[src/rtl/fan_pkg.sv]
// fan_pkg: shared state encodings, widths and default timing for the fan tach monitor
package fan_pkg;
  typedef enum logic [1:0] {
    S_OFF    = 2'd0,
    S_SPINUP = 2'd1,
    S_RUN    = 2'd2,
    S_STALL  = 2'd3
  } state_e;
  localparam int SPEED_W = 12;
  localparam int RPM_W = 16;
  localparam int PULSE_W = 12;
  localparam int PROD_W = 20;
  localparam int GATE_CYCLES_D = 50000000;
  localparam int RPM_MUL_D = 30;
  localparam int DEB_CYCLES_D = 500;
  localparam int STALL_CYCLES_D = 25000000;
  localparam int SPINUP_CYCLES_D = 100000000;
  localparam int MIN_SPIN_D = 20;
endpackage

[src/rtl/fan_tach_filter.sv]
// fan_tach_filter: tach synchroniser, level debounce and falling-edge strobe
module fan_tach_filter
  import fan_pkg::*;
#(
  parameter int DEB_CYCLES = DEB_CYCLES_D
) (
  input  logic clk,
  input  logic rst,
  input  logic tach_in,
  output logic tach_edge,
  output logic filt
);
  localparam int DW = $clog2(DEB_CYCLES + 1);
  localparam logic [DW-1:0] DEB_END = DW'(DEB_CYCLES - 1);
  logic s1, s2, filt_d;
  logic [DW-1:0] deb_cnt;
  always_ff @(posedge clk) begin
    if (rst) begin
      s1 <= 1'b1;
      s2 <= 1'b1;
      filt <= 1'b1;
      filt_d <= 1'b1;
      deb_cnt <= '0;
      tach_edge <= 1'b0;
    end else begin
      s1 <= tach_in;
      s2 <= s1;
      filt_d <= filt;
      tach_edge <= filt_d & ~filt;
      if (s2 == filt) deb_cnt <= '0;
      else if (deb_cnt == DEB_END) begin
        filt <= s2;
        deb_cnt <= '0;
      end else deb_cnt <= deb_cnt + 1'b1;
    end
  end
endmodule

[src/rtl/fan_tach_monitor.sv]
// fan_tach_monitor: gated tach edge counter to RPM with commanded-speed stall supervision
module fan_tach_monitor
  import fan_pkg::*;
#(
  parameter int GATE_CYCLES = GATE_CYCLES_D,
  parameter int RPM_MUL = RPM_MUL_D,
  parameter int DEB_CYCLES = DEB_CYCLES_D,
  parameter int STALL_CYCLES = STALL_CYCLES_D,
  parameter int SPINUP_CYCLES = SPINUP_CYCLES_D,
  parameter int MIN_SPIN = MIN_SPIN_D
) (
  input  logic               clk,
  input  logic               rst,
  input  logic               tach_in,
  input  logic [SPEED_W-1:0] speed_cmd,
  output logic [RPM_W-1:0]   rpm,
  output logic               rpm_valid,
  output logic               stall,
  output logic               tach_edge
);
  logic [31:0] gate_cnt, tmr, tmr_n;
  logic [PULSE_W-1:0] pulse_cnt, pulse_n;
  logic [PROD_W-1:0] prod;
  logic term, spd_ok;
  state_e state, state_n;
  fan_tach_filter #(.DEB_CYCLES(DEB_CYCLES)) u_filter (
    .clk(clk),
    .rst(rst),
    .tach_in(tach_in),
    .tach_edge(tach_edge),
    .filt()
  );
  assign term = gate_cnt == 32'(GATE_CYCLES - 1);
  assign pulse_n = (tach_edge && pulse_cnt != '1) ? pulse_cnt + 1'b1 : pulse_cnt;
  assign prod = PROD_W'(pulse_n) * PROD_W'(RPM_MUL);
  always_ff @(posedge clk) begin
    if (rst) begin
      gate_cnt <= '0;
      pulse_cnt <= '0;
      rpm <= '0;
      rpm_valid <= 1'b0;
    end else begin
      gate_cnt <= term ? '0 : gate_cnt + 1'b1;
      pulse_cnt <= term ? '0 : pulse_n;
      rpm_valid <= term;
      if (term) rpm <= (prod > PROD_W'(20'hFFFF)) ? '1 : prod[RPM_W-1:0];
    end
  end
  // speed_cmd above 100 only matters through this threshold, so no clamp is needed
  assign spd_ok = speed_cmd >= SPEED_W'(MIN_SPIN);
  always_comb begin
    state_n = state;
    tmr_n = tmr + 1'b1;
    if (!spd_ok) begin
      state_n = S_OFF;
      tmr_n = '0;
    end else if (state == S_OFF) begin
      state_n = S_SPINUP;
      tmr_n = '0;
    end else if (tach_edge) begin
      state_n = S_RUN;
      tmr_n = '0;
    end else if (state == S_SPINUP && tmr == 32'(SPINUP_CYCLES - 1)) begin
      state_n = S_RUN;
      tmr_n = '0;
    end else if (state == S_RUN && tmr == 32'(STALL_CYCLES - 1)) begin
      state_n = S_STALL;
      tmr_n = '0;
    end else if (state == S_STALL) tmr_n = tmr;
  end
  always_ff @(posedge clk) begin
    if (rst) begin
      state <= S_OFF;
      tmr <= '0;
    end else begin
      state <= state_n;
      tmr <= tmr_n;
    end
  end
  assign stall = state == S_STALL;
endmodule
[config.mk]
export PLATFORM = ihp-sg13g2
export DESIGN_NAME = fan_tach_monitor
export DESIGN_NICKNAME = d
export VERILOG_FILES = /design/src/rtl/fan_pkg.sv /design/src/rtl/fan_tach_filter.sv /design/src/rtl/fan_tach_monitor.sv
export SDC_FILE = /design/constraint.sdc
export NUM_CORES = 1
export LEC_CHECK = 0
export ABC_AREA = 1
export BUFFER_PORTS_ARGS = -buffer_cell sg13g2_buf_2
export CAP_MARGIN = 10
export CORE_MARGIN = 25
export CORE_UTILIZATION = 60
export DETAILED_ROUTE_END_ITERATION = 10
export GPL_TIMING_DRIVEN = 0
export PLACE_DENSITY = 0.81
export SYNTH_ARGS = -nofsm -noshare
export SYNTH_HDL_FRONTEND = slang
export SYNTH_HIERARCHICAL = 1
export SYNTH_SLANG_ARGS = --single-unit
[constraint.sdc]
create_clock -name clk -period 3.6 [get_ports clk]
set_input_delay 0.36 -clock clk [delete_from_list [all_inputs] [get_ports clk]]
set_output_delay 0.36 -clock clk [all_outputs]
set_load 0.1 [all_outputs]
# Yosys cells after proc, flatten, opt, wreduce, memory -nomap -nowiden
# Cells that the tools add are included.
[op_classes]
shifts = 0
n_mux = 6
n_reduce_logical = 12
div = 0
eq_ne = 9
bitwise = 4
n_addsub = 4
magnitude_cmp = 2
mul = 1
[ops]
columns = ["operator", "n"]
rows = [
  ["32-bit by 1-bit adder with 32-bit output (second input constant)", 2],
  ["32-bit by 25-bit equality test with 1-bit output (second input constant)", 1],
  ["32-bit by 26-bit equality test with 1-bit output (second input constant)", 1],
  ["32-bit by 27-bit equality test with 1-bit output (second input constant)", 1],
  ["17-bit by 16-bit > comparator with 1-bit output (second input constant)", 1],
  ["12-bit by 4-bit multiplier with 16-bit output (second input constant)", 1],
  ["16-bit two-way mux", 1],
  ["12-bit by 1-bit adder with 12-bit output (second input constant)", 1],
  ["12-bit by 5-bit greater-or-equal comparator with 1-bit output (second input constant)", 1],
  ["12-bit two-way mux", 1],
  ["12-bit != test (second input constant)", 1],
  ["9-bit by 1-bit adder with 9-bit output (second input constant)", 1],
  ["9-bit equality test (second input constant)", 1],
  ["2-bit two-way mux", 3],
  ["3-bit OR reduction", 2],
  ["6-bit OR reduction", 1],
  ["2-bit equality test (second input constant)", 2],
  ["4-bit nonzero test", 1],
  ["2-bit OR reduction", 2],
  ["1-bit logical AND", 3],
  ["1-bit NOT", 3],
  ["3-bit nonzero test", 1],
  ["2-bit by 1-bit equality test with 1-bit output (second input constant)", 1],
  ["2-bit logical NOT", 1],
  ["4 further kinds", 4],
]
[totals]
reg_bits = 109
ram_bits = 0
out_inout_bits = 19
mem_bits_ro = 0
n_memories = 0
latchBits = 0

# Longest topological paths before layout
[depth]
ltp_word = 6
mapped_depth = 35
ltp_nobuf = 35

# Modules after synthesis
# The synthesis kept the hierarchy.
[by_module_without_submodules]
columns = ["module", "area_per_inst_um2", "n_inst", "cells_per_inst", "seq_area_each_um2"]
rows = [
  ["fan_tach_monitor", 10170.9, 1, 733, 4653.9],
  ["fan_tach_filter", 1114.0, 1, 66, 685.8],
]

# Worst setup path before layout
# OpenSTA, ideal clock, no wires.
[synth_timing]
path_kind = "register -> register"
start = "register u_filter.tach_edge"
end = "register rpm[10]"
stages_incl_launch_ff = 21
path_slack_ps = 991
period_less_slack_ps = 2609
required_time_ps = 3479
arrival_ps = 2487
path_buffers = 1
cell_sequence = "dfrbpq_1 > nor2b_2 > nand2b_2 > nor2_2 > nand4_1 > nand2_2 > inv_4 > o21ai_1 > xnor2_1 > xor2_1 > xnor2_1 > xnor2_1 > nand2_2 > nand2_2 > nand3_1 > nand2_2 > nand3_1 > nand3_1 > nand2_2 > buf_8 > nand2_2"
[synth_via]
elab_chain_cells = 5
[synth_rtl]
columns = ["element", "line", "rtl"]
rows = [
  ["from (decl)", "fan_tach_filter.sv:10", "output logic tach_edge,"],
  ["from (signal assigned)", "fan_tach_filter.sv:29", "tach_edge <= filt_d & ~filt;"],
  ["1-bit logical AND *", "fan_tach_monitor.sv:34", "assign pulse_n = (tach_edge && pulse_cnt != '1) ? pulse_cnt + 1'b1 : pulse_cnt;"],
  ["12-bit two-way mux *", "fan_tach_monitor.sv:34", ""],
  ["12-bit by 4-bit multiplier with 16-bit output *", "fan_tach_monitor.sv:35", "assign prod = PROD_W'(pulse_n) * PROD_W'(RPM_MUL);"],
  ["17-bit by 16-bit > comparator with 1-bit output", "fan_tach_monitor.sv:46", "if (term) rpm <= (prod > PROD_W'(20'hFFFF)) ? '1 : prod[RPM_W-1:0];"],
  ["16-bit two-way mux *", "fan_tach_monitor.sv:46", ""],
  ["to (signal assigned)", "fan_tach_monitor.sv:46", ""],
  ["to (decl)", "fan_tach_monitor.sv:16", "output logic [RPM_W-1:0] rpm,"],
]
# Every way passes the cells marked *; elsewhere a longest branch is shown, timed or not.
# A chain may end at the register's enable or synchronous reset.

# Worst setup path in the final report
[layout_timing]
start = "register pulse_cnt[5]"
end = "register rpm[4]"
[layout_via]
elab_chain_cells = 6
[layout_rtl]
columns = ["element", "line", "rtl"]
rows = [
  ["from (decl)", "fan_tach_monitor.sv:22", "logic [PULSE_W-1:0] pulse_cnt, pulse_n;"],
  ["from (signal assigned)", "fan_tach_monitor.sv:44", "pulse_cnt <= term ? '0 : pulse_n;"],
  ["branches (longest 2 deep; another with 12-bit by 1-bit adder with 12-bit output)", "--", ""],
  ["12-bit two-way mux *", "fan_tach_monitor.sv:34", ""],
  ["12-bit by 4-bit multiplier with 16-bit output *", "fan_tach_monitor.sv:35", ""],
  ["17-bit by 16-bit > comparator with 1-bit output", "fan_tach_monitor.sv:46", ""],
  ["16-bit two-way mux *", "fan_tach_monitor.sv:46", ""],
]
# Mark *: on every way between the ends.

==> out/results.txt <==
status: complete, but fails checks
failing checks: max-fanout violations
post-CTS setup buffers: 0
WL final: 17600 µm
RSZ-0062 raised after global routing: no
initial antenna violation count: 0
# fillers: 901
cell taking the most area after synthesis: dfrbpq_1
Max-Cap Viols: 0
share of layout cells above drive strength 1: 13.4%
Synth Instances: 799
Clock Latency Late Sink: 340 ps
crit path DAT: 3290 ps
Power Density: 179 mW/mm²
HPWL Detailed: 14400 µm
max-fanout violation count: 1
Syn Std Cell Area: 0.0113 mm²
vias in the first global route: 5268
via/cell ratio: 5.34
Residual DRC: 0
critical path required time: 3810 ps
Antenna Cells: 0
CP delay by family, top: simple AND/OR/NAND/NOR gates
H-tree levels: 4
Synth Register Bits: 109
Hold Path Origin: tach_in
Reg clk slew, reported paths: 40 ps
Slew HR: 81.9%
Die Ht: 187 µm
first-pass GRT wire length: 30000 µm
clock skew: 7.99 ps
Setup CP Type: reg2reg
Die Area: 0.0350 mm²
GRT Util Overall: 7.19%
RR Startpoint: pulse_cnt[5]
clk buf depth: 2
Crit. End Element: register
CTS tree: built
Clk pwr share: 26.9%
drt wl/cell: 18.1 µm
Net Sw Frac: 13.7%
Yosys top cell area share: 47.3%
Combinational Power Share: 1.8%
nets: 984
first drt pass iteration count: 4
Final Hold Violating Endpoints: 0
CP most frequent cell: nand2_2
Critical Path Fanout Max: 8
final setup vio count: 0
dpl cells: 950
cts repair resizes: 0
Starting DRT DRC Count: 293
Root Buffer: buf_4
worst setup path start: pulse_cnt[5]
DP Worst Slack: 564 ps
critical path buffer and inverter count: 3
FMAX: 326 MHz
port buffer count: 31
setup ws final: 528 ps
Sequential Power Share: 71.3%
Internal: 1.98 mW
Initial Util: 62.6%
Psw: 0.314 mW
largest net degree at the start of global routing: 17
crit path time final: 3070 ps
Leakage Power: 375 nW
slowest cell on the critical path: dfrbpq_1
post-synthesis cell type count: 30
GP Congestion: 0.448
hold crit path type: in2reg
Vias: 5182
largest cells by area after synthesis: dfrbpq_1 (47%), nor2_1 (7.8%), nand2_1 (6.9%), nor3_1 (5.8%), inv_1 (4.4%)
tap cells: 0
Pins Over Slew Limit: 0
Final period util: 85.3%
Area Overhead vs Synth: 13.8%
WHS: 185 ps
grt ovf: 0
I/O Pins: 34
Die Wd: 187 µm
warnings from Yosys: 4
core area: 0.0180 mm²
Mapped Avg Cell Area: 14.1 µm²
Critical Path Source Type: register
Routed Antenna Nets: 0
Most used DFF post-synth: dfrbpq_1
measured slew at the worst slew-check pin: 455 ps
most common cell in the netlist: nor2_1
hold buffers post-CTS: 0
post-route insts no fill: 970
CP peak stage delay: 240 ps
row count: 35
CTS sink cnt: 109
CTS Buf Count: 17
Seq/Total Area, Yosys: 47.3%
top cells by count, synth: nor2_1 (122), dfrbpq_1 (109), nand2_1 (108)
peak supply drop: 5.45 mV
setup_tns: 0 ps
[routing by layer]
metal	up-vias	part of all wire, %	wire (µm)	global-route usage [%]
Metal4	0	2.3	409	0.143
Metal5	-	0	0	0
Metal3	98	38	6670	10.2
Metal2	2191	60	10500	19.5
Metal1	2893	-	-	-
[state kept, by name (all words and copies together) (netlist names), 2 cells and up]
name	count
state	2
u_filter/deb_cnt	9
tmr	32
rpm	16
pulse_cnt	12
gate_cnt	32
[through the flow]
| stage | total power [mW] | cell area, µm² | utilization [%] |
|---|---|---|---|
| finish | 2.30 | 12800 | 71.2 |
| global route | 2.37 | 12800 | 71.2 |
| CTS | 2.32 | 12800 | 71.2 |
| global placement | 1.69 | 12300 | 68.4 |
| floorplan | 1.68 | 12100 | - |
| detailed placement | 1.70 | 12400 | 69.0 |
[worst paths after layout]
check	endpoint	slack (ps)	depth (start not counted)
min reg2reg	u_filter/tach_edge	260	1
max	rpm[4]	530	27
max reg2reg	rpm[4]	530	27
min	u_filter/s1	190	2
[cell families after synthesis]
logic type,Yosys count,synth area share [%]
simple gates,485,37.3
buf+inv,113,6.13
flops,109,47.3
compound gates,59,5.11
xor+xnor,31,3.99
other cells,2,0.129
[power groups by stage]
| stage | Clock, mW | Combinational (mW) | Sequential (mW) |
|---|---|---|---|
| final | 0.619 | 0.0416 | 1.64 |
| after global routing | 0.685 | 0.0487 | 1.64 |
| after CTS | 0.643 | 0.0397 | 1.64 |
| after detailed placement | 0 | 0.0397 | 1.66 |
| after global placement | 0 | 0.0360 | 1.66 |
| after floorplan | 0 | 0.0262 | 1.66 |
[cell usage in the layout (no fill, tap or decap), types with 6 or more instances in the layout]
| cell | count |
|---|---|
| buf_2 | 31 |
| a21oi_1 | 20 |
| nor2b_1 | 17 |
| inv_4 | 6 |
| buf_8 | 17 |
| nor2_1 | 122 |
| and2_1 | 6 |
| nor4_1 | 13 |
| nand3_1 | 40 |
| nand4_1 | 12 |
| dfrbpq_1 | 109 |
| a22oi_1 | 17 |
| buf_1 | 24 |
| nand2b_1 | 17 |
| nand2_2 | 44 |
| nor2_2 | 14 |
| o21ai_1 | 19 |
| nor2b_2 | 9 |
| tiehi | 109 |
| xnor2_1 | 23 |
| nor3_1 | 72 |
| inv_1 | 95 |
| xor2_1 | 8 |
| nand2_1 | 108 |
[worst reg2reg max path: stages, from the launching register on]
cell,delay [ps]
dfrbpq_1,240
nand2_1,80
nor2_1,90
nand2_2,70
nor2_2,80
nor2b_2,60
nor2_1,80
nand2b_1,130
nor2_1,70
inv_1,50
nand2_1,110
nor2_1,130
xnor2_1,150
a21o_1,160
a21oi_1,110
o21ai_1,190
nand2_1,80
nand2_1,70
nand2_2,60
nand2_2,40
nand3_1,120
nand2_2,60
nand3_1,120
nand3_1,120
nand2_2,120
buf_8,110
buf_1,190
nand2_2,60
[final cells by class]
class | instances | area (µm²) | share of cell area, %
multi-input cells | 575 | 5240 | 40.8
inverters | 101 | 588 | 4.58
flip-flops and latches | 109 | 5340 | 41.6
plain buffers | 12 | 103 | 0.805
tie cells | 109 | 791 | 6.16
clock inverters | 3 | 16.3 | 0.127
clock buffers | 17 | 392 | 3.05
repair buffers | 44 | 376 | 2.92
Power figures use the tool's default switching activity.
